## src/rtl/regfile_pkg.sv

```systemverilog
// regfile_pkg: shared types and default geometry for the register file and its
// neighbours (decode, write-back).
package regfile_pkg;

    // Bulk-clear sequencer states
    typedef enum logic {
        RF_IDLE  = 1'b0,
        RF_CLEAR = 1'b1
    } rf_state_e;

    // Default geometry shared with decode and write-back
    localparam int RF_DEFAULT_WIDTH = 16;
    localparam int RF_DEFAULT_DEPTH = 8;

endpackage

```

## src/rtl/regfile_sb_if.sv

```systemverilog
// regfile_sb_if: decode/write-back side bundle of the register file.
//
// Handshake semantics: there is no valid/ready pair. w_en, rsv_en and clr_req
// are fire-and-forget strobes sampled on the rising edge. They take effect only
// while clr_busy is low; while clr_busy is high they are dropped (never queued),
// so a producer that must not lose a write has to hold it until clr_busy is low.
interface regfile_sb_if
    import regfile_pkg::*;
#(
    parameter int WIDTH = RF_DEFAULT_WIDTH,
    parameter int DEPTH = RF_DEFAULT_DEPTH
);
    localparam int AW = $clog2(DEPTH);

    // Read side
    logic [AW-1:0]    src0;
    logic [AW-1:0]    src1;
    logic [AW-1:0]    dest;
    logic [WIDTH-1:0] op0;
    logic [WIDTH-1:0] op1;
    logic [WIDTH-1:0] dest_out;
    logic             src0_busy;
    logic             src1_busy;
    logic             dest_busy;

    // Write-back side
    logic             w_en;
    logic [AW-1:0]    w_addr;
    logic [WIDTH-1:0] w_in;

    // Reservation side
    logic             rsv_en;
    logic [AW-1:0]    rsv_addr;

    // Bulk clear
    logic             clr_req;
    logic             clr_busy;

    // Sequencer state, exported for observation
    rf_state_e        state_dbg;

    modport master (
        output src0, src1, dest, w_en, w_addr, w_in, rsv_en, rsv_addr, clr_req,
        input  op0, op1, dest_out, src0_busy, src1_busy, dest_busy, clr_busy, state_dbg
    );

    modport slave (
        input  src0, src1, dest, w_en, w_addr, w_in, rsv_en, rsv_addr, clr_req,
        output op0, op1, dest_out, src0_busy, src1_busy, dest_busy, clr_busy, state_dbg
    );

endinterface

```

## src/rtl/regfile_scoreboard.sv

```systemverilog
// regfile_scoreboard: per-register pending bits for hazard detection.
// Optional feature macro: REGFILE_BYPASS_EN (a forwarded write hides the
// pending bit of its target unless a same-cycle reservation re-arms it).
module regfile_scoreboard
    import regfile_pkg::*;
#(
    parameter  int DEPTH    = RF_DEFAULT_DEPTH,
    parameter  int ZERO_REG = 1,
    localparam int AW       = $clog2(DEPTH)
) (
    input  logic          clk,
    input  logic          reset,
    // reservation from decode (already gated to IDLE and a writable address)
    input  logic          set_en,
    input  logic [AW-1:0] set_addr,
    // completing write-back (already gated to IDLE and a writable address)
    input  logic          wr_clr_en,
    input  logic [AW-1:0] wr_clr_addr,
    // bulk-clear sweep
    input  logic          sweep_en,
    input  logic [AW-1:0] sweep_addr,
    // busy lookups
    input  logic [AW-1:0] src0,
    input  logic [AW-1:0] src1,
    input  logic [AW-1:0] dest,
    output logic          src0_busy,
    output logic          src1_busy,
    output logic          dest_busy
);

    logic [DEPTH-1:0] pending_q;
    logic [DEPTH-1:0] pending_d;

    // Address is backed by a real register that can ever be pending
    function automatic logic readable(input logic [AW-1:0] a);
        return (int'(a) < DEPTH) && !((ZERO_REG != 0) && (a == '0));
    endfunction

    // Pending lookup for one read port
    function automatic logic busy_of(input logic [AW-1:0] a);
        logic b;
        b = 1'b0;
        if (readable(a)) begin
            b = pending_q[a];
`ifdef REGFILE_BYPASS_EN
            // The data is being forwarded this cycle, so the old producer is done;
            // only a reservation landing in the same cycle keeps it busy.
            if (wr_clr_en && (wr_clr_addr == a)) begin
                b = set_en && (set_addr == a);
            end
`endif
        end
        return b;
    endfunction

    // Next pending vector: clears first, reservation last so the newer producer wins
    always_comb begin
        pending_d = pending_q;
        if (sweep_en) begin
            pending_d[sweep_addr] = 1'b0;
        end
        if (wr_clr_en) begin
            pending_d[wr_clr_addr] = 1'b0;
        end
        if (set_en) begin
            pending_d[set_addr] = 1'b1;
        end
    end

    // Pending register, cleared by asynchronous reset
    always_ff @(posedge clk or posedge reset) begin
        if (reset) begin
            pending_q <= '0;
        end else begin
            pending_q <= pending_d;
        end
    end

    // Busy outputs for the three read ports
    always_comb begin
        src0_busy = busy_of(src0);
        src1_busy = busy_of(src1);
        dest_busy = busy_of(dest);
    end

endmodule

```

## src/rtl/regfile_sb.sv

```systemverilog
// regfile_sb: WIDTH x DEPTH register file with write-back scoreboard and a
// sequential bulk-clear engine (one register per cycle).
// Optional feature macro: REGFILE_BYPASS_EN (same-cycle write-to-read forwarding).
module regfile_sb
    import regfile_pkg::*;
#(
    parameter int WIDTH    = RF_DEFAULT_WIDTH,
    parameter int DEPTH    = RF_DEFAULT_DEPTH,
    parameter int ZERO_REG = 1
) (
    input  logic        clk,
    input  logic        reset,
    regfile_sb_if.slave bus
);

    localparam int AW = $clog2(DEPTH);

    rf_state_e        state_q;
    rf_state_e        state_d;
    logic [AW-1:0]    clr_cnt_q;
    logic [AW-1:0]    clr_cnt_d;
    logic [WIDTH-1:0] mem_q [DEPTH];
    logic [WIDTH-1:0] mem_d [DEPTH];

    logic             idle;
    logic             sweep;
    logic             wr_fire;
    logic             rsv_fire;
    logic [AW-1:0]    w_addr;
    logic [WIDTH-1:0] w_in;

    // Register exists and is not the hard-wired zero register
    function automatic logic writable(input logic [AW-1:0] a);
        return (int'(a) < DEPTH) && !((ZERO_REG != 0) && (a == '0));
    endfunction

    assign idle     = (state_q == RF_IDLE);
    assign sweep    = (state_q == RF_CLEAR);
    assign w_addr   = bus.w_addr;
    assign w_in     = bus.w_in;
    assign wr_fire  = idle && bus.w_en && writable(bus.w_addr);
    assign rsv_fire = idle && bus.rsv_en && writable(bus.rsv_addr);

    // Read data for one port: stored value, or forwarded write data when enabled
    function automatic logic [WIDTH-1:0] read_port(input logic [AW-1:0] a);
        logic [WIDTH-1:0] v;
        v = '0;
        if (writable(a)) begin
            v = mem_q[a];
`ifdef REGFILE_BYPASS_EN
            if (wr_fire && (w_addr == a)) begin
                v = w_in;
            end
`endif
        end
        return v;
    endfunction

    // Clear sequencer: IDLE -> CLEAR on clr_req, one register per cycle, back after DEPTH-1
    always_comb begin
        state_d   = state_q;
        clr_cnt_d = clr_cnt_q;
        unique case (state_q)
            RF_IDLE: begin
                if (bus.clr_req) begin
                    state_d   = RF_CLEAR;
                    clr_cnt_d = '0;
                end
            end
            RF_CLEAR: begin
                if (clr_cnt_q == AW'(DEPTH - 1)) begin
                    state_d   = RF_IDLE;
                    clr_cnt_d = '0;
                end else begin
                    clr_cnt_d = clr_cnt_q + AW'(1);
                end
            end
            default: begin
                state_d   = RF_IDLE;
                clr_cnt_d = '0;
            end
        endcase
    end

    // Sequencer state and sweep counter
    always_ff @(posedge clk or posedge reset) begin
        if (reset) begin
            state_q   <= RF_IDLE;
            clr_cnt_q <= '0;
        end else begin
            state_q   <= state_d;
            clr_cnt_q <= clr_cnt_d;
        end
    end

    // Next array contents: sweep zeroes one entry, write-back lands only in IDLE
    always_comb begin
        mem_d = mem_q;
        if (sweep) begin
            mem_d[clr_cnt_q] = '0;
        end
        if (wr_fire) begin
            mem_d[w_addr] = w_in;
        end
    end

    // Data array storage
    always_ff @(posedge clk or posedge reset) begin
        if (reset) begin
            for (int i = 0; i < DEPTH; i++) begin
                mem_q[i] <= '0;
            end
        end else begin
            mem_q <= mem_d;
        end
    end

    // Combinational read ports and status
    always_comb begin
        bus.op0       = read_port(bus.src0);
        bus.op1       = read_port(bus.src1);
        bus.dest_out  = read_port(bus.dest);
        bus.clr_busy  = sweep;
        bus.state_dbg = state_q;
    end

    regfile_scoreboard #(
        .DEPTH    (DEPTH),
        .ZERO_REG (ZERO_REG)
    ) u_scoreboard (
        .clk         (clk),
        .reset       (reset),
        .set_en      (rsv_fire),
        .set_addr    (bus.rsv_addr),
        .wr_clr_en   (wr_fire),
        .wr_clr_addr (w_addr),
        .sweep_en    (sweep),
        .sweep_addr  (clr_cnt_q),
        .src0        (bus.src0),
        .src1        (bus.src1),
        .dest        (bus.dest),
        .src0_busy   (bus.src0_busy),
        .src1_busy   (bus.src1_busy),
        .dest_busy   (bus.dest_busy)
    );

endmodule

```

## src/flat_wrapper.sv

```systemverilog
// flat-port wrapper written by rule: the top's interface ports become plain ports
module regfile_sb_flat import regfile_pkg::*;
#(
    parameter int WIDTH    = RF_DEFAULT_WIDTH,
    parameter int DEPTH    = RF_DEFAULT_DEPTH,
    parameter int ZERO_REG = 1
)
  (clk, reset, bus_src0, bus_src1, bus_dest, bus_w_en, bus_w_addr, bus_w_in, bus_rsv_en, bus_rsv_addr, bus_clr_req, bus_op0, bus_op1, bus_dest_out, bus_src0_busy, bus_src1_busy, bus_dest_busy, bus_clr_busy, bus_state_dbg);
  regfile_sb_if #(.WIDTH(WIDTH), .DEPTH(DEPTH)) bus_i ();
  input  logic clk;
  input  logic reset;
  input wire logic [$bits(bus_i.src0)-1:0] bus_src0;
  input wire logic [$bits(bus_i.src1)-1:0] bus_src1;
  input wire logic [$bits(bus_i.dest)-1:0] bus_dest;
  input wire logic [$bits(bus_i.w_en)-1:0] bus_w_en;
  input wire logic [$bits(bus_i.w_addr)-1:0] bus_w_addr;
  input wire logic [$bits(bus_i.w_in)-1:0] bus_w_in;
  input wire logic [$bits(bus_i.rsv_en)-1:0] bus_rsv_en;
  input wire logic [$bits(bus_i.rsv_addr)-1:0] bus_rsv_addr;
  input wire logic [$bits(bus_i.clr_req)-1:0] bus_clr_req;
  output wire logic [$bits(bus_i.op0)-1:0] bus_op0;
  output wire logic [$bits(bus_i.op1)-1:0] bus_op1;
  output wire logic [$bits(bus_i.dest_out)-1:0] bus_dest_out;
  output wire logic [$bits(bus_i.src0_busy)-1:0] bus_src0_busy;
  output wire logic [$bits(bus_i.src1_busy)-1:0] bus_src1_busy;
  output wire logic [$bits(bus_i.dest_busy)-1:0] bus_dest_busy;
  output wire logic [$bits(bus_i.clr_busy)-1:0] bus_clr_busy;
  output wire logic [$bits(bus_i.state_dbg)-1:0] bus_state_dbg;
  assign bus_i.src0 = bus_src0;
  assign bus_i.src1 = bus_src1;
  assign bus_i.dest = bus_dest;
  assign bus_i.w_en = bus_w_en;
  assign bus_i.w_addr = bus_w_addr;
  assign bus_i.w_in = bus_w_in;
  assign bus_i.rsv_en = bus_rsv_en;
  assign bus_i.rsv_addr = bus_rsv_addr;
  assign bus_i.clr_req = bus_clr_req;
  assign bus_op0 = bus_i.op0;
  assign bus_op1 = bus_i.op1;
  assign bus_dest_out = bus_i.dest_out;
  assign bus_src0_busy = bus_i.src0_busy;
  assign bus_src1_busy = bus_i.src1_busy;
  assign bus_dest_busy = bus_i.dest_busy;
  assign bus_clr_busy = bus_i.clr_busy;
  assign bus_state_dbg = bus_i.state_dbg;
  regfile_sb #(.WIDTH(WIDTH), .DEPTH(DEPTH), .ZERO_REG(ZERO_REG)) u_core (.clk(clk), .reset(reset), .bus(bus_i));
endmodule
```

## config.mk

```make
export PLATFORM = asap7
export DESIGN_NAME = regfile_sb_flat
export DESIGN_NICKNAME = d
export VERILOG_FILES = /design/src/rtl/regfile_pkg.sv /design/src/rtl/regfile_sb_if.sv /design/src/rtl/regfile_scoreboard.sv /design/src/rtl/regfile_sb.sv /design/src/flat_wrapper.sv
export SDC_FILE = /design/constraint.sdc
export NUM_CORES = 1
export LEC_CHECK = 0
export ABC_AREA = 1
export BUFFER_PORTS_ARGS = -buffer_cell BUFx2_ASAP7_75t_R
export CORE_UTILIZATION = 58
export CORNER = WC
export CTS_CLUSTER_DIAMETER = 20
export DETAILED_ROUTE_END_ITERATION = 10
export PLACE_DENSITY = 0.79
export SYNTH_ARGS = -nofsm -noshare
export SYNTH_HDL_FRONTEND = slang
export SYNTH_SLANG_ARGS = --single-unit
```

## constraint.sdc

```tcl
# times in ps, capacitances in fF
create_clock -name clk -period 1050 [get_ports clk]
set_input_delay 315 -clock clk [delete_from_list [all_inputs] [get_ports clk]]
set_output_delay 315 -clock clk [all_outputs]
set_load 1 [all_outputs]
```

==> results of run 1 <==
cell families (layout without fill, tap and decap cells):
logic type             Yosys count  after routing  synth area share, %
XOR/XNOR                         1              1               0.0859
buffers and inverters          245            271                 10.0
AO/OA/AOI/OAI                  532            532                 34.3
flip-flops                     140            140                 28.4
other                            1            140               0.0234
AND/OR/NAND/NOR                572            572                 27.2
critical path: stages:
cell	delay, ps
BUFx4	62
BUFx2	91
AND2x2	51
AOI211x1	17
NOR2x1	27
NOR2x1	30
BUFx2	37
layer usage:
| metal | up-vias | part of all wire, % |
|---|---|---|
| M1 | 5007 | - |
| M2 | 7997 | 33 |
| M3 | 1191 | 51 |
| M4 | 68 | 15 |
| M5 | 0 | 1.8 |
| M6 | 0 | 0 |
| M7 | - | 0 |
final timing paths:
check,from,end,cells past startpoint
hold / removal,u_core.mem_q[69],u_core.mem_q[69],1
hold reg to reg,u_core.mem_q[69],u_core.mem_q[69],1
setup reg to reg,u_core.bus.clr_busy,u_core.mem_q[73],5
min in group asynchronous,reset,u_core.mem_q[65],2
max in group asynchronous,reset,u_core.mem_q[95],3
setup / recovery,bus_dest[0],bus_dest_out[7],7
layout by cell type, fill, tap and decap left out, types with 2 or more instances in the layout:
cell         netlist  routed
TIEHIx1            1     140
BUFx2             67     102
BUFx10             0      18
BUFx6f            22       5
NOR2x1           263     263
BUFx4              0       7
AO21x1            36      36
INVx4              3       9
INVx3              4      10
AOI211x1          51      51
NAND2x2            5       5
INVx1             94      93
BUFx3             26      13
OA21x2             2       2
NOR2x2             2       2
OR4x1              3       3
INVx6              0       2
AOI21x1           17      17
AND3x1             6       6
OAI21x1          421     421
DFFASRHQNx1      140     140
INVx2              5       2
AND2x2           104     104
OR3x1              5       5
NAND2x1          182     182
OAI22x1            4       4
BUFx5              0       8
power by group through the flow:
stage	Clock, mW	Combinational [mW]	Sequential [mW]
5_1_grt	0.125	0.355	0.191
3_3_place_gp	0	0.333	0.190
3_5_place_dp	0	0.337	0.191
4_1_cts	0.121	0.338	0.188
2_1_floorplan	0	0.299	0.185
6_report	0.121	0.342	0.188
per-stage QoR:
stage                     cells  worst slack [ps]  area [µm²]
final                      1788              90.4         199
after global routing       1788              85.0         199
after detailed placement   1756               103         194
after global placement     1756               102         194
after floorplan            1630              67.5         193
after CTS                  1788               103         199
registers in the layout, summed over array words and instances (netlist names):
register and cells:
u_core.mem_q 128, u_core.clr_cnt_q 3, u_core.u_scoreboard.pending_q 8, u_core.bus.clr_busy 1
cell type report:
class                           instances  share of cell area, %
Clock buffer                           21                   2.02
Tie cell                              140                   3.08
Tap cell                              132                   1.93
Sequential cell                       140                   26.7
Clock inverter                         11                  0.608
Timing Repair Buffer                  133                   5.41
Inverter                              106                   2.53
Multi-Input combinational cell       1105                   57.8
==> impl_metrics.toml, run 1 <==
[setup_path]
worstPathArrival_ps = 645
cp-end-kind = "primary output"
worst-setup-path-type = "in2out"
start_kind = "input port"
rrSetupSlack_ps = 469
cp_max_fo = 22
required_ps = 735

[floorplan]
num_rows = 66
die_w_um = 19.9
start_util_pct = 58.7
dieArea_um2 = 398
die_y_um = 19.9
core-area_um2 = 319
io_pins = 89

[detailed_routing]
vias = 14263
drt-wirelength-per-cell_um = 2.70
remaining_drc_errors = 0
drt_first_pass_iters = 3
wl_m2_um = 1570
route.m3.wl_um = 2460
via_per_inst = 7.98
m4WireLength_um = 703
dr.first_iter.drc_count = 275
drt-total-wl_um = 4820
drtAntennaViolNets = 0

[grt]
top_usage_layer = "M2"
grt_pass1_wl_um = 7270
grt_usage_pct = 15.1
use_m4_pct = 3.60
grtUsagem3_pct = 31.4
grt_max_degree = 59
grt_pass1_vias = 12411
grt_use_m2_pct = 35.8
grt_overflow = 0

[power_and_ir_drop]
p_seq_share_pct = 28.9
p_switching_uw = 301
vdd_ir_drop_max_uv = 1360
p_leak_nw = 1940
p_sw_share_pct = 46.2
internal_power_uw = 348
p_per_area_nw_per_um2 = 3270
combinationalPowerShare_pct = 52.5
total_power_uw = 651
clock_power_share_pct = 18.6

[placed_design]
dp_hpwl_um = 3340
portBuffers = 88
gp_congestion = 0.610

[clock_network]
cts_tree = "built"
clock_tree.htree_level_count = 4
cts_resized = 0
clkSlewWorstSetupHoldPaths_ps = 23
clock-root-buffer = "BUFx4"
cts.sinks = 140
cts.path.max_buffers = 2
hold_buffers = 0
clock_latency_ps = 127
cts_made_buffers = 17
post-cts-setup-buffers = 0

[synth]
synthCells = 1491
ys_top_cells_by_count = "421 x OAI21x1, 263 x NOR2x1, 182 x NAND2x1"
synth.largest_area_cell = "DFFASRHQNx1"
yosys-top-cells-area = "DFFASRHQNx1 28%, OAI21x1 26%, NOR2x1 12%, NAND2x1 8.5%, AND2x2 4.9%"
yosysWarnings = 1
yosysTopAreaCellShare_pct = 28.4
ys_seq_area_share_pct = 28.4
synthArstFlopShare_pct = 100
ys.flop_type = "DFFASRHQNx1"
syn_avg_cell_area_um2 = 0.125
syn_area_um2 = 187
ys_types = 29
synth_most_common_cell = "OAI21x1"
yosys_register_bits = 140

[sta]
rsz0062_at_grt = "false"
fin_hold_ws_ps = 83.6
slew_viol_final = 0
slew_headroom_pct = 22.6
fin_worst_skew_ps = 6.86
fin_crit_ps = 960
finalCritPeriodShare_pct = 91.4
final-setup-viol-count = 0
hold_viol_final = 0
final.setup.tns_ps = 0
fmax_mhz = 1040
tightest_slew_ps = 248

[min_path]
hold_path_class = "reg2reg"

[final_layout]
fillers = 1765
drive_gt1_share_pct = 17.8
nNetsFinal = 1679
diodes = 0
regArea_um2 = 53.1
multiInputGateArea_um2 = 115
syn2layout_area_growth_pct = 6.57
final_util_pct = 62.5

[flow_run]
maxCapViolations = 0

[status]
status = "completed"
Power figures use the tool's default switching activity.
==> run 2: changes to the inputs <==
--- a/config.mk
+++ b/config.mk
@@ -6,12 +6,12 @@
 export NUM_CORES = 1
 export LEC_CHECK = 0
 export ABC_AREA = 1
-export BUFFER_PORTS_ARGS = -buffer_cell BUFx2_ASAP7_75t_R
 export CORE_UTILIZATION = 58
 export CORNER = WC
 export CTS_CLUSTER_DIAMETER = 20
 export DETAILED_ROUTE_END_ITERATION = 10
-export PLACE_DENSITY = 0.79
+export DONT_BUFFER_PORTS = 1
+export PLACE_DENSITY = 0.76
 export SYNTH_ARGS = -nofsm -noshare
 export SYNTH_HDL_FRONTEND = slang
 export SYNTH_SLANG_ARGS = --single-unit
==> run 2 against run 1 <==
Net effect:
- combinational power shrank 8.2%
- largest cell class unchanged
- register-to-register slack gained 46 ps
- largest power group unchanged
- count of clock-buffer cells in the layout shrank 1
- sequential cell count is the same
- setup slack lost 65 ps
- critical endpoint is now bus_dest_out[4]
- highest routed layer is now M6
==> impl_metrics.toml, run 2 (synthesis gave the netlist of run 1 again) <==
[sta]
rsz0062_at_grt = "false"
fin_crit_ps = 1024
final-setup-viol-count = 0
tightest_slew_ps = 314
fmax_mhz = 976
fin_worst_skew_ps = 10.4
hold_viol_final = 0
slew_headroom_pct = 1.84
slew_viol_final = 0
setup_ws_ps = 25.6
fin_hold_ws_ps = 81.4
final.setup.tns_ps = 0
finalCritPeriodShare_pct = 97.6

[final_layout]
syn2layout_area_growth_pct = 1.70
largest_reg_flops = 128
top_regs = "u_core.mem_q x128, u_core.u_scoreboard.pending_q x8, u_core.clr_cnt_q x3"
instances_no_fill = 1676
diodes = 0
final_common_cell = "OAI21x1"
nNetsFinal = 1568
drive_gt1_share_pct = 11.8
mostFrequentLayoutCells = "421 x OAI21x1, 263 x NOR2x1, 182 x NAND2x1"
regMostFlops = "u_core.mem_q"

[clock_network]
cts_tree = "built"
clock_latency_ps = 131
cts_resized = 0
clock_tree.htree_level_count = 4
post-cts-setup-buffers = 0
hold_buffers = 0
clock-root-buffer = "BUFx4"
clkSlewWorstSetupHoldPaths_ps = 24
cts.path.max_buffers = 2
cts_made_buffers = 17
cts.sinks = 140

[setup_path]
r2r_end = "u_core.u_scoreboard.pending_q[6]"
worst-setup-path-type = "in2out"
required_ps = 735
start_kind = "input port"
rrSetupSlack_ps = 516
worstPathArrival_ps = 709
cp-end-kind = "primary output"
cp_max_fo = 87
r2r_cells = 4
timing.rr.start = "u_core.bus.clr_busy"

[floorplan]
die_w_um = 19.9
die_y_um = 19.9
dieArea_um2 = 398
io_pins = 89
start_util_pct = 58.7
num_rows = 66
core-area_um2 = 319

[power_and_ir_drop]
vdd_ir_drop_max_uv = 1240
p_leak_nw = 1800
p_per_area_nw_per_um2 = 3270

[status]
status = "completed"

[detailed_routing]
drtAntennaViolNets = 0
drt-total-wl_um = 4810
drt-wirelength-per-cell_um = 2.87
remaining_drc_errors = 0
via_per_inst = 8.22
dr.first_iter.drc_count = 254
vias = 13780
drt_first_pass_iters = 4

[min_path]
hold_start = "u_core.mem_q[75]"
holdPathEnd = "u_core.mem_q[75]"
hold_path_class = "reg2reg"
holdPathStages = 1

[placed_design]
dp_hpwl_um = 3060
gp_congestion = 0.586
post-place-cells = 1645
place_ws_ps = 122
portBuffers = 0

[flow_run]
maxCapViolations = 0

[grt]
grt_usage_pct = 15.0
grt_pass1_wl_um = 7120
grt_overflow = 0
grt_pass1_vias = 11836
grt_max_degree = 88
-- run 2: changes by cell type in the layout (fill, tap and decap cells not counted), moves of 3 or more --
cell	delta
BUFx3	-3
BUFx5	-7
BUFx4	-6
BUFx2	-93
INVx5	+4
-- run 2: per-stage QoR --
stage               util [%]  power [mW]  instance area (µm²)
finish                  59.6       0.621                  190
global route            59.6       0.640                  190
CTS                     59.6       0.617                  190
detailed placement      58.1       0.500                  185
global placement        58.1       0.495                  185
floorplan                  -       0.484                  193
-- run 2: per-layer routing --
layer  global-route usage [%]  wire length [µm]  up-vias
M1                          -                 -     4784
M6                          0                 3        0
M4                       4.49               759       79
M7                          0                 0        -
M5                       2.72               111        2
M2                       35.6              1580     7739
M3                       30.2              2360     1176
-- run 2: worst max-delay path by stage --
stage	start	to	slack, ps	cells past startpoint
2_1_floorplan	reset	u_core.bus.clr_busy	67	1
3_3_place_gp	bus_dest[0]	bus_dest_out[14]	123	4
3_5_place_dp	bus_dest[0]	bus_dest_out[14]	122	4
4_1_cts	bus_dest[0]	bus_dest_out[14]	122	4
5_1_grt	bus_dest[0]	bus_dest_out[14]	67	4
6_report	bus_dest[0]	bus_dest_out[4]	26	4
-- run 2: final cells by class --
cell class                      count  area [µm²]
Sequential cell                   140        53.1
Tap cell                          132        3.85
Clock buffer                       20        3.85
Tie cell                          140        6.12
Clock inverter                     11        1.05
Timing Repair Buffer               22        2.01
Fill cell                        1752         129
Inverter                          106        5.04
Multi-Input combinational cell   1105         115
-- run 2: power breakdown --
group	leakage (nW)	internal, mW	switching (mW)	total, mW
sequential	267	0.161	0.0263	0.188
combinational	1440	0.110	0.202	0.314
clock	96.7	0.0643	0.0546	0.119
total	1800	0.336	0.283	0.621
-- run 2: worst max-delay path, cell delays in order --
cell and delay [ps]:
OR3x1 146, BUFx3 94, OAI21x1 31, NOR2x1 33
==> run 3: changes to the inputs <==
--- a/config.mk
+++ b/config.mk
@@ -12,6 +12,7 @@
 export DETAILED_ROUTE_END_ITERATION = 10
 export DONT_BUFFER_PORTS = 1
 export PLACE_DENSITY = 0.76
+export REMOVE_ABC_BUFFERS = 1
 export SYNTH_ARGS = -nofsm -noshare
 export SYNTH_HDL_FRONTEND = slang
 export SYNTH_SLANG_ARGS = --single-unit
==> run 3 against run 2 <==
Net effect:
- clock power is 4% lower
- sequential power is essentially flat
- setup slack better by 69 ps
- first-iteration DRC count down 2.8%
- combinational power down 2%
- clock skew decreased by 3.5 ps
- largest cell class unchanged
==> impl_metrics.toml, run 3 (synthesis gave the netlist of run 1 again) <==
[status]
status = "completed"

[setup_path]
crit_slowest_cell = "INVx3"
worst-setup-path-type = "in2out"
cp-end-kind = "primary output"
start_kind = "input port"
r2r_cells = 5
required_ps = 735
slowest_delay_ps = 101
cp_max_fo = 87
worstPathArrival_ps = 641
crit_top_cell = "NOR2x1"
path_cells = "INVx3 -> BUFx6f -> AOI211x1 -> NOR2x1 -> NOR2x1"

[floorplan]
io_pins = 89
num_rows = 66
dieArea_um2 = 398
die_w_um = 19.9
die_y_um = 19.9
start_util_pct = 58.7
core-area_um2 = 319

[clock_network]
clock_tree.htree_level_count = 4
cts_tree = "built"
cts_made_buffers = 17
cts_resized = 0
clock_latency_ps = 127
clock-root-buffer = "BUFx4"
clkSlewWorstSetupHoldPaths_ps = 24
cts.sinks = 140
hold_buffers = 0
cts.path.max_buffers = 2
post-cts-setup-buffers = 0

[power_and_ir_drop]
combinationalPowerShare_pct = 50.6
internal_power_uw = 330
p_sw_share_pct = 45.5
p_leak_nw = 1800
p_switching_uw = 277
p_per_area_nw_per_um2 = 3210
clock_power_share_pct = 18.7
vdd_ir_drop_max_uv = 1360
p_seq_share_pct = 30.7

[flow_run]
maxCapViolations = 0

[final_layout]
syn2layout_area_growth_pct = 1.67
regMostFlops = "u_core.mem_q"
diodes = 0
drive_gt1_share_pct = 11.9
top_regs = "u_core.mem_q x128, u_core.u_scoreboard.pending_q x8, u_core.clr_cnt_q x3"
final_common_cell = "OAI21x1"
largest_reg_flops = 128
nNetsFinal = 1569
mostFrequentLayoutCells = "421 x OAI21x1, 263 x NOR2x1, 182 x NAND2x1"

[grt]
grt_usage_pct = 14.0
grt_pass1_vias = 11958
grt_overflow = 0
grt_max_degree = 88
grt_pass1_wl_um = 6790

[detailed_routing]
remaining_drc_errors = 0
drt-wirelength-per-cell_um = 2.68
route.m3.wl_um = 2280
drt_first_pass_iters = 4
dr.first_iter.drc_count = 247
drt-total-wl_um = 4490
vias = 13458
wl_m2_um = 1490
drtAntennaViolNets = 0
m4WireLength_um = 643
via_per_inst = 8.02

[sta]
setup_ws_ps = 94.3
slew_viol_final = 0
rsz0062_at_grt = "false"
fmax_mhz = 1050
tightest_slew_ps = 261
fin_crit_ps = 956
final.setup.tns_ps = 0
finalCritPeriodShare_pct = 91.0
final-setup-viol-count = 0
fin_worst_skew_ps = 6.87
slew_headroom_pct = 18.3
hold_viol_final = 0

[placed_design]
dp_hpwl_um = 2760
place_ws_ps = 149
gp_congestion = 0.579
portBuffers = 0

[min_path]
hold_path_class = "reg2reg"
holdPathStages = 1
==> run 3: changes by cell type in the layout (fill, tap and decap cells not counted) <==
| cell | before | now |
|---|---|---|
| BUFx10 | 18 | 16 |
| BUFx2 | 9 | 10 |
| BUFx3 | 10 | 9 |
| BUFx5 | 1 | 2 |
| BUFx6f | 3 | 4 |
| INVx3 | 9 | 12 |
| INVx4 | 7 | 6 |
| INVx5 | 4 | 6 |
| INVx6 | 2 | 0 |
==> run 3: power groups by stage <==
stage               clock network [mW]  logic (mW)  registers, mW
floorplan                            0       0.268          0.185
global placement                     0       0.301          0.189
detailed placement                   0       0.305          0.189
CTS                              0.115       0.306          0.187
global route                     0.119       0.323          0.189
finish                           0.114       0.308          0.187
==> run 3: worst paths after layout <==
path | startpoint | endpoint | slack (ps)
max reg2reg | u_core.bus.clr_busy | u_core.mem_q[76] | 479
min | u_core.mem_q[72] | u_core.mem_q[72] | 82
min reg2reg | u_core.mem_q[72] | u_core.mem_q[72] | 82
max | bus_dest[0] | bus_dest_out[4] | 94
min in group asynchronous | reset | u_core.mem_q[119] | 204
max in group asynchronous | reset | u_core.mem_q[124] | 616
==> run 3: cell type report <==
cell class / instances / area, µm²
timing repair buffer: 23 / 2.19
fill: 1725 / 129
clock buffer: 19 / 3.51
tie: 140 / 6.12
tap: 132 / 3.85
inverter: 106 / 5.04
sequential: 140 / 53.1
multi-input combinational: 1105 / 115
clock inverter: 13 / 1.15
==> run 3: critical path: cells and delay by family <==
kind	cells	cell delay (ps)
and+or+nand+nor	2	62
buffers and inverters	2	170
AOI/OAI and AO/OA	1	42
==> run 3: per-stage QoR <==
stage,cell area [µm²],cells,util (%),hold WS [ps],power [mW]
2_1_floorplan,179,1491,-,79.0,0.453
3_3_place_gp,185,1646,58.2,81.5,0.490
3_5_place_dp,185,1646,58.2,82.2,0.495
4_1_cts,190,1678,59.6,82.1,0.608
5_1_grt,190,1678,59.6,84.6,0.631
6_report,190,1678,59.6,81.8,0.610
==> run 3: per-layer routing <==
| metal | global-route usage (%) | share of wire, % | vias to the layer above |
|---|---|---|---|
| M2 | 32.9 | 33 | 7597 |
| M3 | 29.5 | 51 | 993 |
| M5 | 2.17 | 1.7 | 0 |
| M7 | 0 | 0 | - |
| M4 | 3.74 | 14 | 81 |
| M1 | - | - | 4787 |
| M6 | 0 | 0 | 0 |
